File: config.mk
export PLATFORM = asap7
export DESIGN_NAME = store_sequencer
export DESIGN_NICKNAME = d
export VERILOG_FILES = /design/src/rtl/store_seq_pkg.sv /design/src/rtl/store_lane_align.sv /design/src/rtl/store_sequencer.sv
export SDC_FILE = /design/constraint.sdc
export NUM_CORES = 1
export LEC_CHECK = 0
export ABC_CLOCK_PERIOD_IN_PS = 190
export BUFFER_PORTS_ARGS = -buffer_cell BUFx2_ASAP7_75t_R
export CORE_MARGIN = 1
export CORE_UTILIZATION = 50
export CORNER = BC
export DETAILED_ROUTE_END_ITERATION = 7
export HOLD_SLACK_MARGIN = 5.0
export PLACE_DENSITY = 0.75
export SLEW_MARGIN = 20
export SYNTH_ARGS = -nofsm -noshare
export SYNTH_HDL_FRONTEND = slang
export SYNTH_SLANG_ARGS = --single-unit
File: constraint.sdc
# times in ps, capacitances in fF
create_clock -name clk -period 190 [get_ports clk]
set_input_delay 19 -clock clk [delete_from_list [all_inputs] [get_ports clk]]
set_output_delay 19 -clock clk [all_outputs]
set_load 10 [all_outputs]
File: src/rtl/store_seq_pkg.sv
// Shared types and helpers for the store sequencer.
package store_seq_pkg;

    localparam int unsigned DATA_W     = 32;
    localparam int unsigned REQ_ADDR_W = 64;

    typedef enum logic [1:0] {
        SZ_BYTE = 2'b00,
        SZ_HALF = 2'b01,
        SZ_WORD = 2'b10
    } st_size_e;

    typedef enum logic [1:0] {
        IDLE  = 2'd0,
        BEAT0 = 2'd1,
        BEAT1 = 2'd2
    } seq_state_e;

    // addr is held at the widest supported width; size keeps the raw 2-bit code so 2'b11 survives.
    typedef struct packed {
        logic [REQ_ADDR_W-1:0] addr;
        logic [DATA_W-1:0]     data;
        logic [1:0]            size;
    } st_req_t;

    function automatic logic [7:0] size_to_be8(input logic [1:0] size);
        case (size)
            SZ_BYTE: return 8'h01;
            SZ_HALF: return 8'h03;
            default: return 8'h0F;
        endcase
    endfunction

endpackage

File: src/rtl/store_lane_align.sv
// Combinational lane alignment: byte-enables and data shifted into a two-word window.
module store_lane_align
    import store_seq_pkg::*;
(
    input  logic [1:0]  i_off,
    input  logic [1:0]  i_size,
    input  logic [31:0] i_data,
    output logic [7:0]  o_be8,
    output logic [63:0] o_data64
);

    assign o_be8    = size_to_be8(i_size) << i_off;
    assign o_data64 = {32'b0, i_data} << {i_off, 3'b000};

endmodule

File: src/rtl/store_sequencer.sv
// Store-path sequencer: request FIFO feeding a word-aligned memory write port.
// Build option STORE_SEQ_MISALIGN_SPLIT_EN splits word-crossing stores into two beats.
module store_sequencer
    import store_seq_pkg::*;
#(
    parameter int unsigned ADDR_W = 32,
    parameter int unsigned DEPTH  = 2
) (
    input  logic              clk,
    input  logic              rst,
    input  logic              st_valid,
    output logic              st_ready,
    input  logic [ADDR_W-1:0] st_addr,
    input  logic [31:0]       st_data,
    input  logic [1:0]        st_size,
    output logic              mem_req,
    input  logic              mem_gnt,
    output logic [ADDR_W-1:0] mem_addr,
    output logic [31:0]       mem_wdata,
    output logic [3:0]        mem_be,
    output logic              busy,
    output logic              misalign_err
);

    localparam int unsigned PTR_W = $clog2(DEPTH);
    localparam int unsigned CNT_W = PTR_W + 1;

    st_req_t           r_fifo [DEPTH];
    logic [PTR_W-1:0]  r_wr_ptr;
    logic [PTR_W-1:0]  r_rd_ptr;
    logic [CNT_W-1:0]  r_count;

    logic              w_full;
    logic              w_empty;
    logic              w_push;
    logic              w_pop;
    st_req_t           w_head;
    logic [ADDR_W-1:0] w_head_addr;
    logic [7:0]        w_be8;
    logic [63:0]       w_data64;
    logic              w_mis;
    logic              w_unused_bits;

    seq_state_e        r_state;
    logic              r_req;
    logic [ADDR_W-1:0] r_addr;
    logic [31:0]       r_wdata;
    logic [3:0]        r_be;
    logic              r_err;

    seq_state_e        w_nxt_state;
    logic              w_nxt_req;
    logic [ADDR_W-1:0] w_nxt_addr;
    logic [31:0]       w_nxt_wdata;
    logic [3:0]        w_nxt_be;
    logic              w_nxt_err;

    assign w_full      = (r_count == CNT_W'(DEPTH));
    assign w_empty     = (r_count == '0);
    assign w_push      = st_valid && !w_full;
    assign w_head      = r_fifo[r_rd_ptr];
    assign w_head_addr = w_head.addr[ADDR_W-1:0];
    assign w_mis       = |w_be8[7:4];

    always_ff @(posedge clk) begin
        if (w_push) begin
            r_fifo[r_wr_ptr] <= '{addr: REQ_ADDR_W'(st_addr), data: st_data, size: st_size};
        end
    end

    // Full is judged on the registered count, so a same-cycle pop never frees a slot early.
    always_ff @(posedge clk) begin
        if (rst) begin
            r_wr_ptr <= '0;
            r_rd_ptr <= '0;
            r_count  <= '0;
        end else begin
            if (w_push) r_wr_ptr <= r_wr_ptr + PTR_W'(1);
            if (w_pop)  r_rd_ptr <= r_rd_ptr + PTR_W'(1);
            r_count <= r_count + CNT_W'(w_push) - CNT_W'(w_pop);
        end
    end

    store_lane_align u_align (
        .i_off    (w_head_addr[1:0]),
        .i_size   (w_head.size),
        .i_data   (w_head.data),
        .o_be8    (w_be8),
        .o_data64 (w_data64)
    );

`ifdef STORE_SEQ_MISALIGN_SPLIT_EN
    logic        r_split;
    logic [3:0]  r_be1;
    logic [31:0] r_wd1;
    logic        w_nxt_split;
    logic [3:0]  w_nxt_be1;
    logic [31:0] w_nxt_wd1;

    always_ff @(posedge clk) begin
        if (rst) begin
            r_split <= 1'b0;
            r_be1   <= '0;
            r_wd1   <= '0;
        end else begin
            r_split <= w_nxt_split;
            r_be1   <= w_nxt_be1;
            r_wd1   <= w_nxt_wd1;
        end
    end

    assign misalign_err  = 1'b0;
    assign w_unused_bits = ^{w_head.addr, r_err};
`else
    assign misalign_err  = r_err;
    assign w_unused_bits = ^{w_head.addr, w_data64[63:32]};
`endif

    always_ff @(posedge clk) begin
        if (rst) begin
            r_state <= IDLE;
            r_req   <= 1'b0;
            r_addr  <= '0;
            r_wdata <= '0;
            r_be    <= '0;
            r_err   <= 1'b0;
        end else begin
            r_state <= w_nxt_state;
            r_req   <= w_nxt_req;
            r_addr  <= w_nxt_addr;
            r_wdata <= w_nxt_wdata;
            r_be    <= w_nxt_be;
            r_err   <= w_nxt_err;
        end
    end

    // Next beat selection; everything holds unless idle or the current beat is granted.
    always_comb begin
        w_nxt_state = r_state;
        w_nxt_req   = r_req;
        w_nxt_addr  = r_addr;
        w_nxt_wdata = r_wdata;
        w_nxt_be    = r_be;
        w_nxt_err   = 1'b0;
        w_pop       = 1'b0;
`ifdef STORE_SEQ_MISALIGN_SPLIT_EN
        w_nxt_split = r_split;
        w_nxt_be1   = r_be1;
        w_nxt_wd1   = r_wd1;
        if ((r_state == IDLE) || mem_gnt) begin
            if ((r_state == BEAT0) && r_split) begin
                w_nxt_state = BEAT1;
                w_nxt_req   = 1'b1;
                w_nxt_addr  = r_addr + ADDR_W'(4);
                w_nxt_be    = r_be1;
                w_nxt_wdata = r_wd1;
                w_nxt_split = 1'b0;
            end else if (!w_empty) begin
                w_pop       = 1'b1;
                w_nxt_state = BEAT0;
                w_nxt_req   = 1'b1;
                w_nxt_addr  = {w_head_addr[ADDR_W-1:2], 2'b00};
                w_nxt_be    = w_be8[3:0];
                w_nxt_wdata = w_data64[31:0];
                w_nxt_split = w_mis;
                w_nxt_be1   = w_be8[7:4];
                w_nxt_wd1   = w_data64[63:32];
            end else begin
                w_nxt_state = IDLE;
                w_nxt_req   = 1'b0;
                w_nxt_split = 1'b0;
            end
        end
`else
        if ((r_state == IDLE) || mem_gnt) begin
            if (!w_empty) begin
                w_pop = 1'b1;
                if (w_mis) begin
                    w_nxt_err   = 1'b1;
                    w_nxt_state = IDLE;
                    w_nxt_req   = 1'b0;
                end else begin
                    w_nxt_state = BEAT0;
                    w_nxt_req   = 1'b1;
                    w_nxt_addr  = {w_head_addr[ADDR_W-1:2], 2'b00};
                    w_nxt_be    = w_be8[3:0];
                    w_nxt_wdata = w_data64[31:0];
                end
            end else begin
                w_nxt_state = IDLE;
                w_nxt_req   = 1'b0;
            end
        end
`endif
    end

    assign st_ready  = !w_full;
    assign mem_req   = r_req;
    assign mem_addr  = r_addr;
    assign mem_wdata = r_wdata;
    assign mem_be    = r_be;
    assign busy      = !w_empty || (r_state != IDLE);

    a_hold_stable: assert property (@(posedge clk) disable iff (rst)
        (r_req && !mem_gnt) |=> (r_req && $stable(r_addr) && $stable(r_wdata) && $stable(r_be)));

endmodule
File: asap7_excerpts/config.mk
# Some lines of asap7/config.mk
# The design's config.mk overrides what is set with ?=.
export DONT_USE_CELLS          = *x1p*_ASAP7* *xp*_ASAP7*
export DONT_USE_CELLS          += SDF* ICG*
export MIN_ROUTING_LAYER       ?= M2
export MIN_CLK_ROUTING_LAYER   ?= M4
export MAX_ROUTING_LAYER       ?= M7
File: asap7_excerpts/tech.lef
# Some lines of asap7/lef/asap7_tech_1x_201209.lef
LAYER M1
  TYPE ROUTING ;
  DIRECTION VERTICAL ;
  PITCH 0.036 ;
  WIDTH 0.018 ;
END M1
LAYER M2
  TYPE ROUTING ;
  DIRECTION HORIZONTAL ;
  WIDTH 0.018 ;
  PITCH 0.045 0.036 ;
END M2
LAYER M3
  TYPE ROUTING ;
  DIRECTION VERTICAL ;
  PITCH 0.036 ;
  WIDTH 0.018 ;
END M3
LAYER M4
  TYPE ROUTING ;
  DIRECTION HORIZONTAL ;
  PITCH 0.048 ;
  WIDTH 0.024 ;
END M4
LAYER M5
  TYPE ROUTING ;
  DIRECTION VERTICAL ;
  PITCH 0.048 ;
  WIDTH 0.024 ;
END M5
LAYER M6
  TYPE ROUTING ;
  DIRECTION HORIZONTAL ;
  PITCH 0.064 ;
  WIDTH 0.032 ;
END M6
LAYER M7
  TYPE ROUTING ;
  DIRECTION VERTICAL ;
  PITCH 0.064 ;
  WIDTH 0.032 ;
  TYPE ROUTING ;
  DIRECTION VERTICAL ;
END M7
# Some lines of asap7/lef/asap7sc7p5t_28_R_1x_220121a.lef
SITE asap7sc7p5t
  CLASS CORE ;
  SIZE 0.054 BY 0.270 ;
END asap7sc7p5t
File: asap7_excerpts/setRC.tcl
# Some lines of asap7/setRC.tcl
# Resistance in kohm and capacitance in fF, per um of wire. Final timing uses extracted values instead.
set_layer_rc -layer M2 -resistance 4.62311E-02 -capacitance 1.84542E-01
set_layer_rc -layer M3 -resistance 3.63251E-02 -capacitance 1.53955E-01
set_layer_rc -layer M4 -resistance 2.03083E-02 -capacitance 1.89434E-01
set_layer_rc -layer M5 -resistance 1.93005E-02 -capacitance 1.71593E-01
set_layer_rc -layer M6 -resistance 1.18619E-02 -capacitance 1.76146E-01
set_layer_rc -layer M7 -resistance 1.25311E-02 -capacitance 1.47030E-01
set_wire_rc -signal -resistance 3.23151E-02 -capacitance 1.73323E-01
set_wire_rc -clock -resistance 5.13971E-02 -capacitance 1.44549E-01
File: asap7_excerpts/cells.lib
/* Excerpt of the cell library that the flow read, with its values unchanged. It holds, for a
   selection of cell families, the type with the most total area after synthesis (run 1). Some cells
   of the worst setup path after synthesis (run 1) are included. Delay tables are given for some
   arcs of that path. The other tables are samples, cut to their first index points. Units and
   nominal conditions, the same in each file, are given once. Other cells, attributes and tables are
   omitted. */
/* asap7/lib/NLDM/asap7sc7p5t_AO_RVT_FF_nldm_211120.lib.gz */
library (asap7sc7p5t_AO_RVT_FF_nldm_211120) {
  delay_model : table_lookup;
  capacitive_load_unit (1,ff);
  leakage_power_unit : "1pW";
  time_unit : "1ps";
  voltage_unit : "1V";
  nom_temperature : 0;
  nom_voltage : 0.77;
  operating_conditions (PVT_0P77V_0C) {
    process : 1;
    temperature : 0;
    voltage : 0.77;
  }
  lu_table_template (delay_template_7x7_x1) {
    variable_1 : input_net_transition;
    variable_2 : total_output_net_capacitance;
  }
  cell (AO21x1_ASAP7_75t_R) {
    area : 0.08748;
    leakage_power () {
      value : 82.0151;
    }
    pin (Y) {
      direction : output;
      function : "(A1 * A2) + (B)";
    }
    pin (A1) {
      direction : input;
      capacitance : 0.620008;
    }
    pin (A2) {
      direction : input;
      capacitance : 0.634173;
    }
    pin (B) {
      direction : input;
      capacitance : 0.634463;
    }
  }
  cell (AOI21x1_ASAP7_75t_R) {
    area : 0.11664;
    pin (Y) {
      direction : output;
      function : "(!A1 * !B) + (!A2 * !B)";
      timing () {
        related_pin : "A2";
        timing_sense : negative_unate;
        timing_type : combinational;
        cell_rise (delay_template_7x7_x1) {
          index_1 ("5, 10, 20, 40, 80, 160, 320");
          index_2 ("0.36, 0.72, 1.44, 2.88, 5.76, 11.52, 23.04");
          values ( \
            "6.61904, 7.57595, 9.43794, 13.1391, 20.4504, 35.0378, 64.2007", \
            "7.76555, 8.77546, 10.6628, 14.3608, 21.6687, 36.3202, 65.4578", \
            "9.39493, 10.5845, 12.7651, 16.7629, 24.143, 38.7732, 67.8957", \
            "11.7534, 13.1869, 15.8286, 20.4805, 28.7235, 43.594, 72.5818", \
            "15.2158, 17.0023, 20.3459, 26.1667, 36.0269, 52.7429, 82.5106", \
            "20.6427, 22.9044, 27.1395, 34.3163, 46.5634, 66.3428, 100.886", \
            "29.273, 32.1719, 37.6842, 47.0505, 62.379, 87.3435, 128.041" \
          );
        }
      }
    }
    pin (A1) {
      direction : input;
      capacitance : 1.23979;
    }
    pin (A2) {
      direction : input;
      capacitance : 1.08977;
    }
    pin (B) {
      direction : input;
      capacitance : 1.24162;
    }
  }
}
/* asap7/lib/NLDM/asap7sc7p5t_INVBUF_RVT_FF_nldm_220122.lib.gz */
library (asap7sc7p5t_INVBUF_RVT_FF_nldm_211120) {
  lu_table_template (delay_template_7x7_x1) {
    variable_1 : input_net_transition;
    variable_2 : total_output_net_capacitance;
  }
  cell (BUFx6f_ASAP7_75t_R) {
    area : 0.1458;
    pin (Y) {
      direction : output;
      function : "A";
      timing () {
        related_pin : "A";
        timing_sense : positive_unate;
        timing_type : combinational;
        cell_fall (delay_template_7x7_x1) {
          index_1 ("5, 10, 20, 40, 80, 160, 320");
          index_2 ("2.88, 5.76, 11.52, 23.04, 46.08, 92.16, 184.32");
          values ( \
            "11.6621, 13.293, 16.0337, 20.8956, 30.1405, 48.369, 84.7359", \
            "13.3651, 14.9841, 17.745, 22.5971, 31.841, 50.0699, 86.4332", \
            "16.4406, 18.0847, 20.795, 25.6444, 34.9128, 53.1437, 89.5148", \
            "20.8547, 22.59, 25.426, 30.38, 39.6808, 57.9089, 94.2168", \
            "27.0463, 28.9333, 31.9833, 37.1106, 46.4456, 64.7215, 101.006", \
            "35.7222, 37.8226, 41.1084, 46.4533, 55.8543, 74.0139, 110.301", \
            "48.2373, 50.5824, 54.2681, 60.1279, 69.7688, 87.9994, 124.265" \
          );
        }
      }
    }
    pin (A) {
      direction : input;
      capacitance : 1.33316;
    }
  }
}
/* asap7/lib/NLDM/asap7sc7p5t_SIMPLE_RVT_FF_nldm_211120.lib.gz */
library (asap7sc7p5t_SIMPLE_RVT_FF_nldm_250407) {
  lu_table_template (delay_template_7x7) {
    variable_1 : input_net_transition;
    variable_2 : total_output_net_capacitance;
  }
  cell (NOR2x1_ASAP7_75t_R) {
    area : 0.08748;
    cell_leakage_power : 45.8729;
    leakage_power () {
      value : 45.8729;
    }
    pin (Y) {
      direction : output;
      function : "(!A * !B)";
    }
    pin (A) {
      direction : input;
      capacitance : 1.08944;
    }
    pin (B) {
      direction : input;
      capacitance : 1.10419;
    }
  }
  cell (OR4x1_ASAP7_75t_R) {
    area : 0.10206;
    pin (Y) {
      direction : output;
      function : "(A) + (B) + (C) + (D)";
      timing () {
        related_pin : "C";
        timing_sense : positive_unate;
        timing_type : combinational;
        cell_fall (delay_template_7x7) {
          index_1 ("5, 10, 20, 40, 80, 160, 320");
          index_2 ("0.72, 1.44, 2.88, 5.76, 11.52, 23.04, 46.08");
          values ( \
            "25.011, 27.8934, 32.5978, 40.5182, 54.6336, 81.568, 134.871", \
            "25.9044, 28.7735, 33.4832, 41.4054, 55.5268, 82.4623, 135.765", \
            "27.6714, 30.5369, 35.2469, 43.1719, 57.2928, 84.2386, 137.544", \
            "30.6466, 33.6204, 38.3894, 46.3987, 60.5524, 87.5018, 140.802", \
            "35.292, 38.3431, 43.2666, 51.441, 65.8672, 92.9728, 146.29", \
            "43.4682, 46.7068, 51.8352, 60.2463, 74.8031, 102.075, 155.58", \
            "58.0273, 61.5575, 67.1063, 75.9418, 90.8791, 118.162, 171.656" \
          );
        }
      }
    }
    pin (A) {
      direction : input;
      capacitance : 0.65693;
    }
    pin (B) {
      direction : input;
      capacitance : 0.613645;
    }
    pin (C) {
      direction : input;
      capacitance : 0.612334;
    }
    pin (D) {
      direction : input;
      capacitance : 0.630443;
    }
  }
}
/* asap7/lib/NLDM/asap7sc7p5t_SEQ_RVT_FF_nldm_220123.lib */
library (asap7sc7p5t_SEQ_RVT_FF_nldm_220123) {
  power_lut_template (passive_power_template_7x1) {
    variable_1 : input_transition_time;
  }
  cell (DFFHQNx1_ASAP7_75t_R) {
    area : 0.2916;
    leakage_power () {
      value : 150.698;
    }
    pin (QN) {
      direction : output;
      function : "IQN";
    }
    pin (CLK) {
      direction : input;
      capacitance : 0.52201;
      internal_power () {
        when : "(!D * !QN)";
        fall_power (passive_power_template_7x1) {
          index_1 ("5, 10");
          values ( \
            "0.729938, 0.724046" \
          );
        }
      }
    }
    pin (D) {
      direction : input;
      capacitance : 0.62135;
    }
    ff (IQN,IQNN) {
      clocked_on : "CLK";
      next_state : "!D";
    }
  }
}
## Word-level counts from Yosys, hierarchy flattened

Memory sizes are Yosys's and may differ from the RTL's. A register that Yosys moved wholly into a read port is not among the register bits.
Cells that the tools add are included.

| word-level totals | value |
|---|---|
| register bits | 74 |
| latch bits | 0 |
| memory bits (writable) | 132 |
| bits in read-only memories | 0 |
| bits of input ports | 70 |
| word-level logic and storage cells | 45 |
| memories | 1 |

| operators by class | value |
|---|---|
| add/sub/neg operators | 4 |
| multipliers | 0 |
| div/mod/pow operators | 0 |
| order comparisons | 0 |
| eq/ne operators | 2 |
| shifts and indexed selects | 2 |
| mux-type cells | 12 |
| bitwise gates (word level) | 3 |
| reductions and logical operators | 12 |

Memories:

| name | words | width | rd ports | clocked after memory_dff | wr ports | line | text |
|---|---|---|---|---|---|---|---|
| r_fifo | 2 | 66 | 1 | 1 | 1 | store_sequencer.sv:28 | `st_req_t r_fifo [DEPTH];` |

Operators with widths:

| kind | count |
|---|---|
| $shl A32 B5 Y32 | 1 |
| $mux W1 | 10 |
| $pmux W4 S2 | 1 |
| $shl A4 B2 Y8 | 1 |
| $logic_not A2 Y1 | 3 |
| $reduce_or A4 Y1 | 1 |
| $not A1 Y1 | 3 |
| $reduce_and A3 Y1 | 1 |
| $reduce_or A3 Y1 | 1 |
| $add A1 B1 Y1 const B | 2 |
| $add A2 B1 Y2 | 1 |
| $eq A2 B1 Y1 const B | 1 |
| $eq A2 B2 Y1 const B | 1 |
| $logic_not A1 Y1 | 2 |
| $logic_or A1 B1 Y1 | 2 |
| $mux W2 | 1 |
| $reduce_bool A2 Y1 | 1 |
| $sub A2 B1 Y2 | 1 |
| $logic_and A1 B1 Y1 | 1 |

## Logic depth before layout (Yosys ltp)

Gate-level depths: netlist (run 1).

| logic depth | value |
|---|---|
| word-level depth | 6 |
| gate-level depth with buffers | 9 |
| depth with buffers taken out | 5 |

## Cells and area by module

From an unflattened synthesis (run 1), not the netlist that was laid out.

| second synthesis, totals | value |
|---|---|
| cells, all modules | 1125 |
| area total of the unflattened synthesis | 138.320 um^2 |

By module, submodules not included:

| module | instances | cells an instance | area an instance (um^2) |
|---|---|---|---|
| store_sequencer | 1 | 968 | 123.128 |
| store_lane_align | 1 | 157 | 15.192 |

## Least setup slack after synthesis (run 1)

OpenSTA, ideal clock, no wires.

| timing path | value |
|---|---|
| path type | reg-to-reg |
| start | register mem_req (netlist name) |
| end | register r_be[3], in the netlist mem_be[3] |
| library setup time | 13.9 ps |
| data arrival time | 178.3 ps |
| path slack | -2.2 ps |
| stages on the path, launching flop included | 9 |
| period minus slack after synthesis | 192.2 ps |
| cell sequence | DFFHQNx1 -> NOR2x2 -> AO21x1 -> BUFx6f -> AO21x1 -> BUFx6f -> BUFx3 -> OR4x1 -> AOI21x1 |

RTL lines:

| element | line | text |
|---|---|---|
| to (signal assigned) | store_sequencer.sv:132 | `r_be <= w_nxt_be;` |
| to (decl) | store_sequencer.sv:48 | `logic [3:0] r_be;` |

## Cells and area after synthesis (run 1), for the excerpt's cell types

Cells by type:

| library cell | count | area of all instances (um^2) |
|---|---|---|
| DFFHQNx1 | 205 | 59.778 |
| AO21x1 | 234 | 20.470 |
| NOR2x1 | 141 | 12.335 |
| AOI21x1 | 35 | 4.082 |
| BUFx6f | 9 | 1.312 |
| OR4x1 | 3 | 0.306 |
| other types (27) | 418 | 38.345 |
| all cells | 1045 | 136.629 |

## Cell delays on the worst setup path before layout (run 1)

OpenSTA, ideal clock, no wires.

| start of the path | value |
|---|---|
| path type | reg-to-reg |
| launch clock arrival | 0.0 ps |

Arc by arc:

| library cell | arc | transitions | input transition (ps) | fanout | load capacitance (fF) | cell delay (ps) | output arrival (ps) |
|---|---|---|---|---|---|---|---|
| DFFHQNx1 | CLK -> QN | rise -> rise | 0.0 | 3 | 3.33 | 42.4 | 42.4 |
| NOR2x2 | A -> Y | rise -> fall | 28.4 | 4 | 2.46 | 13.9 | 56.3 |
| AO21x1 | B -> Y | fall -> fall | 15.2 | 1 | 1.33 | 19.0 | 75.3 |
| BUFx6f | A -> Y | fall -> fall | 10.5 | 7 | 5.90 | 15.2 | 90.5 |
| AO21x1 | B -> Y | fall -> fall | 8.5 | 1 | 1.33 | 17.6 | 108.1 |
| BUFx6f | A -> Y | fall -> fall | 10.2 | 10 | 6.09 | 15.2 | 123.3 |
| BUFx3 | A -> Y | fall -> fall | 8.6 | 10 | 6.34 | 18.1 | 141.5 |
| OR4x1 | C -> Y | fall -> fall | 13.7 | 1 | 1.09 | 28.0 | 169.5 |
| AOI21x1 | A2 -> Y | fall -> rise | 11.9 | 1 | 0.62 | 8.8 | 178.3 |

| at the end point | value |
|---|---|
| data arrival time | 178.3 ps |
| data required time | 176.1 ps |
| path slack | -2.2 ps |

==> results of run 1 <==
layout make-up:
| cell class | instances | area (µm²) |
|---|---|---|
| Fill cell | 1268 | 87.92 |
| Sequential cell | 205 | 59.79 |
| Multi-Input combinational cell | 672 | 66.03 |
| Clock buffer | 42 | 6.371 |
| Timing Repair Buffer | 492 | 39.32 |
| Clock inverter | 1 | 0.1021 |
| Inverter | 83 | 3.689 |
| Tap cell | 120 | 3.499 |
| Tie cell | 2 | 0.08748 |
worst max-delay path, stage by stage (launching register included):
cell      delay (ps)
DFFHQNx2          46
BUFx3             20
NAND2x2            8
OA21x2            18
AO21x2            28
BUFx12f           19
OR3x1             27
AOI21x1           10
routing by layer:
metal / vias to the layer above / global-route usage / wire, µm
M6: 0 / 0 / 0
M1: 4330 / - / -
M4: 118 / 0.02239 / 252
M2: 5636 / 0.2535 / 1237
M7: - / 0 / 0
M5: 0 / 0.02735 / 117
M3: 558 / 0.2161 / 1482
power by group:
group | switching (mW) | internal (mW) | leakage (nW)
clock network | 0.588 | 0.843 | 5.50
logic | 2.44 | 2.07 | 72.7
registers | 0.268 | 2.33 | 32.5
timing repair:
item / 4_1_cts / 5_1_grt
gates resized for setup: 22 / 7
endpoints found under the setup margin: 70 / 91
hold endpoints to repair: 204 / 58
gates cloned: 3 / 0
hold buffers: 269 / 10
setup buffers: 4 / 3
pin swaps: 19 / 6
state kept, by name (all words and copies together) (netlist names), named ones only:
name / flops
r_fifo: 132
mem_wdata: 32
mem_addr: 30
mem_be: 4
r_count: 2
mem_req: 1
misalign_err: 1
r_rd_ptr: 1
r_wr_ptr: 1
cell usage in the layout, fill, tap and decap left out, types with 4 or more instances in the layout:
master and n:
BUFx2 425, AO21x1 232, DFFHQNx1 204, NOR2x1 141
INVx1 81, AND2x2 74, OR3x1 47, BUFx3 39
AOI21x1 35, BUFx6f 32, BUFx8 22, OA21x2 20
OR2x2 18, OA211x2 18, AOI211x1 16, NAND2x1 11
OAI21x1 10, AO31x2 9, OAI22x1 8, OA31x2 7
AND3x1 5, BUFx12 5, BUFx4f 5, AND2x4 4
AO21x2 4
worst paths after layout:
check | endpoint | slack, ps | startpoint | depth (start not counted)
min | r_fifo[0][13]$_DFFE_PP_ | 10 | st_data[11] | 6
min reg2reg | mem_wdata[0]$_SDFFE_PP0P_ | 36 | mem_wdata[0]$_SDFFE_PP0P_ | 1
max reg2reg | mem_addr[23]$_SDFFE_PP0P_ | -10 | flop | 7
max | mem_addr[23]$_SDFFE_PP0P_ | -10 | flop | 7
cells by family (layout without fill, tap and decap cells):
family,count (synthesis),count (layout)
compound gates,360,360
xor+xnor,4,4
buf+inv,169,618
flops,205,205
other cells,1,2
simple gates,306,308
through the flow:
stage                     utilization  worst slack, ps  std cells  area (µm²)  hold slack, ps
after floorplan                     -           0.4665       1046       136.7           22.58
final                          0.6705           -10.16       1617       178.9           9.794
after detailed placement       0.5631           -18.87       1286       150.2           35.29
after CTS                      0.6660           -4.205       1604       177.7          -27.04
after global routing           0.6705           -13.71       1617       178.9           6.020
after global placement         0.5631           -15.40       1286       150.2           34.97
==> results by group, run 1 <==
Synthesis
  • Simple-Gate Fraction of Synth Area: 0.1989
  • Yosys top cell area share: 0.4375
  • Syn Inst Count: 1,045
  • Most frequent cell after synthesis: AO21x1
  • Cell Area, Synth: 136.6 µm²
  • Adder-cell area share of the yosys netlist: 0
  • Synth Warn #: 1
  • Syn_area_per_cell: 0.1307 µm²
  • Commonest cells post-synth: 234 x AO21x1, 205 x DFFHQNx1, 141 x NOR2x1
  • Cell taking the most area after synthesis: DFFHQNx1
  • Post-synthesis compound-gate area fraction: 0.2765
  • Sequential cell area fraction in the yosys report: 0.4375
  • Main synth FF type: DFFHQNx1
  • Post-synthesis xor/xnor area fraction: 0.004695
  • Main combinational cell family by area after synthesis: compound AO/OA/AOI/OAI gates
  • Ranking of synthesized cells by area: DFFHQNx1 44%, AO21x1 15%, NOR2x1 9.0%
  • Distinct cells, synth: 33
  • Async SR Flop Fraction: 0
  • Yosys reg bits: 205

Finish
  • Layout Nets: 1,551
  • Layout cell share with drive strength beyond 1: 0.4676
  • Diode count: 0
  • Area grow syn2layout: 30.94%

Hold path
  • Worst Hold Class: in2reg

Timing
  • Maximum clock rate: 4.996 GHz
  • Setup Viol. Count Final: 67
  • Final Skew: 4.912 ps
  • Rel. slew slack: 0.6750
  • RSZ-0062 raised after global routing: yes
  • Period Utilization, post-route: 1.053
  • Max Slew Vio Count: 0
  • Worst-margin pin slew: 104.0 ps
  • Min cycle time layout: 200.2 ps
  • Final Hold Fails: 0
  • Setup_tns: -376.1 ps
  • Final worst setup slack: -10.16 ps

Clock tree
  • H-tree depth: 1
  • CTS tree: built
  • CTS Buf Count: 25
  • Worst-path clk slew: 13 ps
  • Clk Latency, worst-skew pair: 71 ps
  • Root Driver: BUFx4
  • CTS Sinks: 205
  • Clock Path Buffers: 3

Drt
  • Routed wire length per instance: 1.911 µm
  • Drt total wl: 3090 µm
  • Vias: 10,640
  • Vias per cell: 6.581
  • Pre-antenna DRT Iters: 4
  • Routed Antenna Nets: 0
  • # DRC: 0
  • Iter 0 DRT Violations: 251

Place
  • DP HPWL: 1914 µm
  • Routability Congestion: 0.5415
  • Port Buffer Count: 139

Critical path
  • Worst Path Arrival: 255 ps
  • Crit path kind: reg2reg
  • CP Launch Type: flop
  • Crit path max fanout: 26
  • Crit end category: flop
  • Required time worst endpoint: 245 ps

Job
  • Maxcap violations: 0

Die
  • Die ar.: 343.4 µm²
  • Chip height: 18.53 µm
  • Ports: 142
  • Initial Util: 0.5121
  • # rows: 60
  • Area of the core: 266.8 µm²
  • Die Width: 18.53 µm

Outcome
  • Failing checks: negative setup slack
  • Outcome: finished, violations left

GRT
  • Vias in the first global route: 9,758
  • Pin count of the biggest net entering global routing: 33
  • Global route total overflow: 0
  • Total GRT Usage: 0.1065
  • First-pass GRT wire length: 4866 µm

Pwr
  • Total power: 8.536 mW
  • Pwr Density: 47,720 nW/µm²
  • Worst vdd ir: 0.02491 V
  • Lkg Pwr: 110.7 nW
Power figures use the tool's default switching activity.
==> run 2, diff against run 1 <==
--- a/config.mk
+++ b/config.mk
@@ -18,2 +18,4 @@
 export SYNTH_HDL_FRONTEND = slang
+export SYNTH_HIERARCHICAL = 1
+export SYNTH_MINIMUM_KEEP_SIZE = 0
 export SYNTH_SLANG_ARGS = --single-unit
--- a/constraint.sdc
+++ b/constraint.sdc
@@ -4,2 +4,2 @@
 set_output_delay 19 -clock clk [all_outputs]
-set_load 10 [all_outputs]
+set_load 5 [all_outputs]
==> results by group, run 2 <==
Finish
  • Biggest register: r_fifo
  • Most frequent cells in the layout: 450 x BUFx2, 204 x DFFHQNx1, 149 x INVx1
  • Max FFs per register: 132
  • Layout cell share with drive strength beyond 1: 0.5279
  • Multi-input logic area: 62.46 µm²
  • Final Cell Area: 179.7 µm²
  • Area grow syn2layout: 32.96%
  • Most common cell after layout, fill and taps aside: BUFx2
  • Layout Nets: 1,632
  • # fillers: 1,394
  • Util after Layout: 0.6758
  • Storage element area: 59.81 µm²
  • Diode count: 0

Synthesis
  • Synth Warn #: 33
  • Cell Area, Synth: 135.2 µm²
  • Syn_area_per_cell: 0.1238 µm²
  • Syn Inst Count: 1,092

Drt
  • Routed Antenna Nets: 0
  • # DRC: 0
  • Vias: 10,400
  • Routed wire length per instance: 1.683 µm
  • Vias per cell: 6.132
  • Iter 0 DRT Violations: 216
  • Pre-antenna DRT Iters: 4
  • Drt total wl: 2855 µm

GRT
  • First-pass GRT wire length: 4415 µm
  • Pin count of the biggest net entering global routing: 51
  • Global route total overflow: 0
  • Total GRT Usage: 0.09533
  • Vias in the first global route: 9,582

Clock tree
  • H-tree depth: 1
  • CTS tree: built
  • CTS Buf Count: 24
  • Clk Latency, worst-skew pair: 70 ps
  • Root Driver: BUFx4
  • Worst-path clk slew: 12 ps
  • Clock Path Buffers: 3
  • CTS Sinks: 205

Critical path
  • Worst Path Arrival: 321 ps
  • Crit path max fanout: 30
  • Slowest CP cell: DFFHQNx3
  • Crit-path most repeated cell: OA21x2
  • Largest stage delay on the critical path: 50 ps
  • CP Cell Sequence: BUFx6f -> OA21x2 -> AO21x1 -> AO22x1 -> OR4x1 -> OR3x2 -> BUFx10 -> AND2x2 -> OA21x2
  • FF-to-FF path depth: 9
  • FF-to-FF setup slack: -67 ps
  • Critical Path End: mem_addr[4]$_SDFFE_PP0P_
  • CP Launch Type: flop
  • Crit end category: flop
  • Reg2Reg Capture Point: mem_addr[4]$_SDFFE_PP0P_
  • Crit path kind: reg2reg
  • Required time worst endpoint: 255 ps

Die
  • Area of the core: 265.9 µm²
  • Chip height: 18.44 µm
  • Die Width: 18.44 µm
  • Ports: 142
  • Die ar.: 340.1 µm²
  • # rows: 60
  • Initial Util: 0.5083

Timing
  • Maximum clock rate: 3.897 GHz
  • Setup Viol. Count Final: 80
  • Rel. slew slack: 0.6189
  • Final Hold Fails: 0
  • Final worst setup slack: -66.58 ps
  • Setup_tns: -4057 ps
  • RSZ-0062 raised after global routing: yes
  • Final Skew: 4.898 ps
  • Max Slew Vio Count: 0
  • Worst-margin pin slew: 122.0 ps
  • Period Utilization, post-route: 1.350
  • Min cycle time layout: 256.6 ps

Place
  • DP HPWL: 1757 µm
  • Port Buffer Count: 139
  • Post-DP Area: 148.8 µm²
  • Routability Congestion: 0.5554

Pwr
  • Clock share of power: 0.193
  • Switching power total: 2.199 mW
  • Register share of total power: 0.355
  • Worst vdd ir: 0.01552 V
  • Internal power: 4.338 mW
  • Lkg Pwr: 116.6 nW
  • Part of the power in combinational logic: 0.452
  • Net Sw Frac: 0.3364
  • Pwr Density: 36,380 nW/µm²

Outcome
  • Outcome: finished, violations left
  • Failing checks: negative setup slack

Hold path
  • Worst Hold Class: in2reg

Job
  • Maxcap violations: 0
==> run 2: critical path: cells and delay by family (launching register included) <==
kind / cells / cell delay, ps
AOI/OAI and AO/OA: 4 / 71
buffers and inverters: 2 / 40
DFF: 1 / 50
and+or+nand+nor: 3 / 79
==> run 2: area by class of cell <==
| cell class | count | area share |
|---|---|---|
| multi-input cells | 653 | 0.3475 |
| flip-flops and latches | 205 | 0.3328 |
| repair buffers | 524 | 0.2319 |
| inverters | 151 | 0.03691 |
| clock buffers | 39 | 0.03002 |
| well taps | 120 | 0.01947 |
| tie cells | 3 | 0.0007301 |
| clock inverters | 1 | 0.0006490 |
==> run 2: power groups by stage <==
stage	clock (mW)	combinational, mW	sequential (mW)
5_1_grt	1.32	3.08	2.34
4_1_cts	1.27	2.90	2.32
3_5_place_dp	0	2.69	2.38
6_report	1.26	2.95	2.32
3_3_place_gp	0	2.68	2.37
2_1_floorplan	0	2.30	2.35
==> run 2: how the worst min path moves through the flow <==
stage / to / depth (start not counted) / start
3_5_place_dp: r_fifo[1][45]$_DFFE_PP_ / 2 / st_addr[11]
6_report: r_count[1]$_SDFF_PP0_ / 5 / st_valid
2_1_floorplan: r_fifo[1][0]$_DFFE_PP_ / 1 / st_size[0]
5_1_grt: r_fifo[0][16]$_DFFE_PP_ / 6 / st_data[14]
3_3_place_gp: r_fifo[0][40]$_DFFE_PP_ / 2 / st_addr[6]
4_1_cts: r_fifo[0][34]$_DFFE_PP_ / 2 / st_addr[0]
==> run 2: per-stage QoR <==
stage	power, mW	hold WS [ps]	std cells	setup slack [ps]
floorplan	4.658	22.58	1093	-116.4
global placement	5.050	35.50	1331	-65.00
detailed placement	5.063	35.68	1331	-67.15
CTS	6.488	-36.69	1654	-59.30
global route	6.739	6.036	1696	-72.00
finish	6.538	8.510	1696	-66.58
==> run 2: routing by layer <==
layer | routed length, µm | share of wire | global-route usage | up-vias
M3 | 1335 | 0.47 | 0.1902 | 505
M6 | 0 | 0 | 0 | 0
M4 | 266 | 0.093 | 0.02304 | 111
M1 | - | - | - | 4413
M5 | 107 | 0.037 | 0.02521 | 0
M2 | 1145 | 0.40 | 0.2278 | 5371
M7 | 0 | 0 | 0 | -
==> run 2: what timing repair did <==
action	4_1_cts	5_1_grt
setup buffers	4	10
cloned	2	4
pin swaps	3	3
endpoints found under the setup margin	69	80
hold buffers	277	28
hold endpoints to repair	137	16
gates resized for setup	11	21
==> run 3, diff against run 2 <==
Settings changed: RECOVER_POWER set to 25, TNS_END_PERCENT set to 100.
==> results by group, run 3 (synthesis results as in run 2) <==
Die
  • Chip height: 18.44 µm
  • Initial Util: 0.5083
  • Area of the core: 265.9 µm²
  • Die Width: 18.44 µm
  • Die ar.: 340.1 µm²
  • # rows: 60
  • Ports: 142

Pwr
  • Worst vdd ir: 0.01551 V
  • Register share of total power: 0.355
  • Net Sw Frac: 0.3365
  • Clock share of power: 0.193
  • Pwr Density: 36,370 nW/µm²
  • Internal power: 4.337 mW
  • Total power: 6.536 mW
  • Part of the power in combinational logic: 0.452
  • Lkg Pwr: 116.6 nW
  • Switching power total: 2.199 mW

Drt
  • Drt total wl: 2855 µm
  • Routed wire length per instance: 1.683 µm
  • Vias per cell: 6.131
  • Pre-antenna DRT Iters: 4
  • # DRC: 0
  • Vias: 10,400
  • Routed Antenna Nets: 0
  • Iter 0 DRT Violations: 216

Timing
  • Min cycle time layout: 256.6 ps
  • Final Skew: 4.899 ps
  • Max Slew Vio Count: 0
  • Period Utilization, post-route: 1.350
  • RSZ-0062 raised after global routing: yes
  • Rel. slew slack: 0.6189
  • Maximum clock rate: 3.897 GHz
  • Final worst setup slack: -66.58 ps
  • Setup_tns: -4057 ps
  • Final Hold Fails: 0
  • Worst-margin pin slew: 122.0 ps
  • Setup Viol. Count Final: 80

Finish
  • Layout Nets: 1,632
  • Layout cell share with drive strength beyond 1: 0.5279
  • Max FFs per register: 132
  • Biggest register: r_fifo
  • Area grow syn2layout: 32.95%
  • Most frequent cells in the layout: 451 x BUFx2, 204 x DFFHQNx1, 149 x INVx1
  • Diode count: 0
  • Most common cell after layout, fill and taps aside: BUFx2

GRT
  • Total GRT Usage: 0.09533
  • Global route total overflow: 0
  • First-pass GRT wire length: 4415 µm
  • Vias in the first global route: 9,582
  • Pin count of the biggest net entering global routing: 51

Place
  • DP HPWL: 1757 µm
  • Port Buffer Count: 139
  • Routability Congestion: 0.5554

Hold path
  • Worst Hold Class: in2reg

Clock tree
  • CTS tree: built
  • H-tree depth: 1
  • Clk Latency, worst-skew pair: 70 ps
  • Clock Path Buffers: 3
  • Worst-path clk slew: 12 ps
  • Root Driver: BUFx4
  • CTS Buf Count: 24
  • CTS Sinks: 205

Job
  • Maxcap violations: 0

Outcome
  • Outcome: finished, violations left
  • Failing checks: negative setup slack

Critical path
  • CP Launch Type: flop
  • Crit end category: flop
  • Required time worst endpoint: 255 ps
  • Crit path kind: reg2reg
  • Worst Path Arrival: 321 ps
  • Crit path max fanout: 30
## run 3: layout make-up
cell class	count	area (µm²)
Clock buffer	39	5.395
Clock inverter	1	0.1166
Fill cell	1395	86.23
Inverter	151	6.634
Multi-Input combinational cell	653	62.46
Sequential cell	205	59.81
Tap cell	120	3.499
Tie cell	3	0.1312
Timing Repair Buffer	524	41.67
## run 3: timing repair
item | 4_1_cts | 5_1_grt
hold buffers | 277 | 28
endpoints found under the setup margin | 69 | 80
gates cloned | 2 | 4
pin swaps | 3 | 3
endpoints found under the hold margin | 137 | 16
resized for setup | 11 | 21
setup buffers | 4 | 10
## run 3: critical path: stages (launching register included)
cell and delay [ps]:
DFFHQNx3 50, BUFx6f 18, OA21x2 19, AO21x1 17, AO22x1 19, OR4x1 27, OR3x2 30, BUFx10 23
AND2x2 22, OA21x2 16
## run 3: layer usage
layer	part of all wire	vias up	GRT usage	wire, µm
M7	0	-	0	0
M5	0.037	0	0.02521	107
M1	-	4413	-	-
M2	0.40	5371	0.2278	1146
M4	0.093	111	0.02304	265
M3	0.47	503	0.1902	1335
M6	0	0	0	0
## run 3: power groups by stage
stage / Combinational [mW] / Clock, mW / Sequential (mW)
CTS: 2.90 / 1.27 / 2.32
global route: 3.08 / 1.32 / 2.34
detailed placement: 2.69 / 0 / 2.38
global placement: 2.68 / 0 / 2.37
floorplan: 2.30 / 0 / 2.35
finish: 2.95 / 1.26 / 2.32
## run 3: stage by stage
stage	cell area [µm²]	hold WS (ps)	setup slack [ps]	std cells	utilization
after floorplan	135.8	22.58	-116.4	1093	-
after detailed placement	148.8	35.68	-67.15	1331	0.5594
after CTS	175.4	-36.69	-59.30	1654	0.6594
after global routing	179.7	6.036	-72.00	1696	0.6758
final	179.7	8.512	-66.58	1696	0.6758
after global placement	148.8	35.50	-65.00	1331	0.5594
## run 3: worst paths after layout
path | from | to | slack [ps] | cells past startpoint
setup / recovery | flop | mem_addr[4]$_SDFFE_PP0P_ | -67 | 9
hold / removal | st_valid | r_count[1]$_SDFF_PP0_ | 9 | 5
setup reg to reg | flop | mem_addr[4]$_SDFFE_PP0P_ | -67 | 9
hold reg to reg | r_fifo[1][19]$_DFFE_PP_ | r_fifo[1][19]$_DFFE_PP_ | 50 | 2
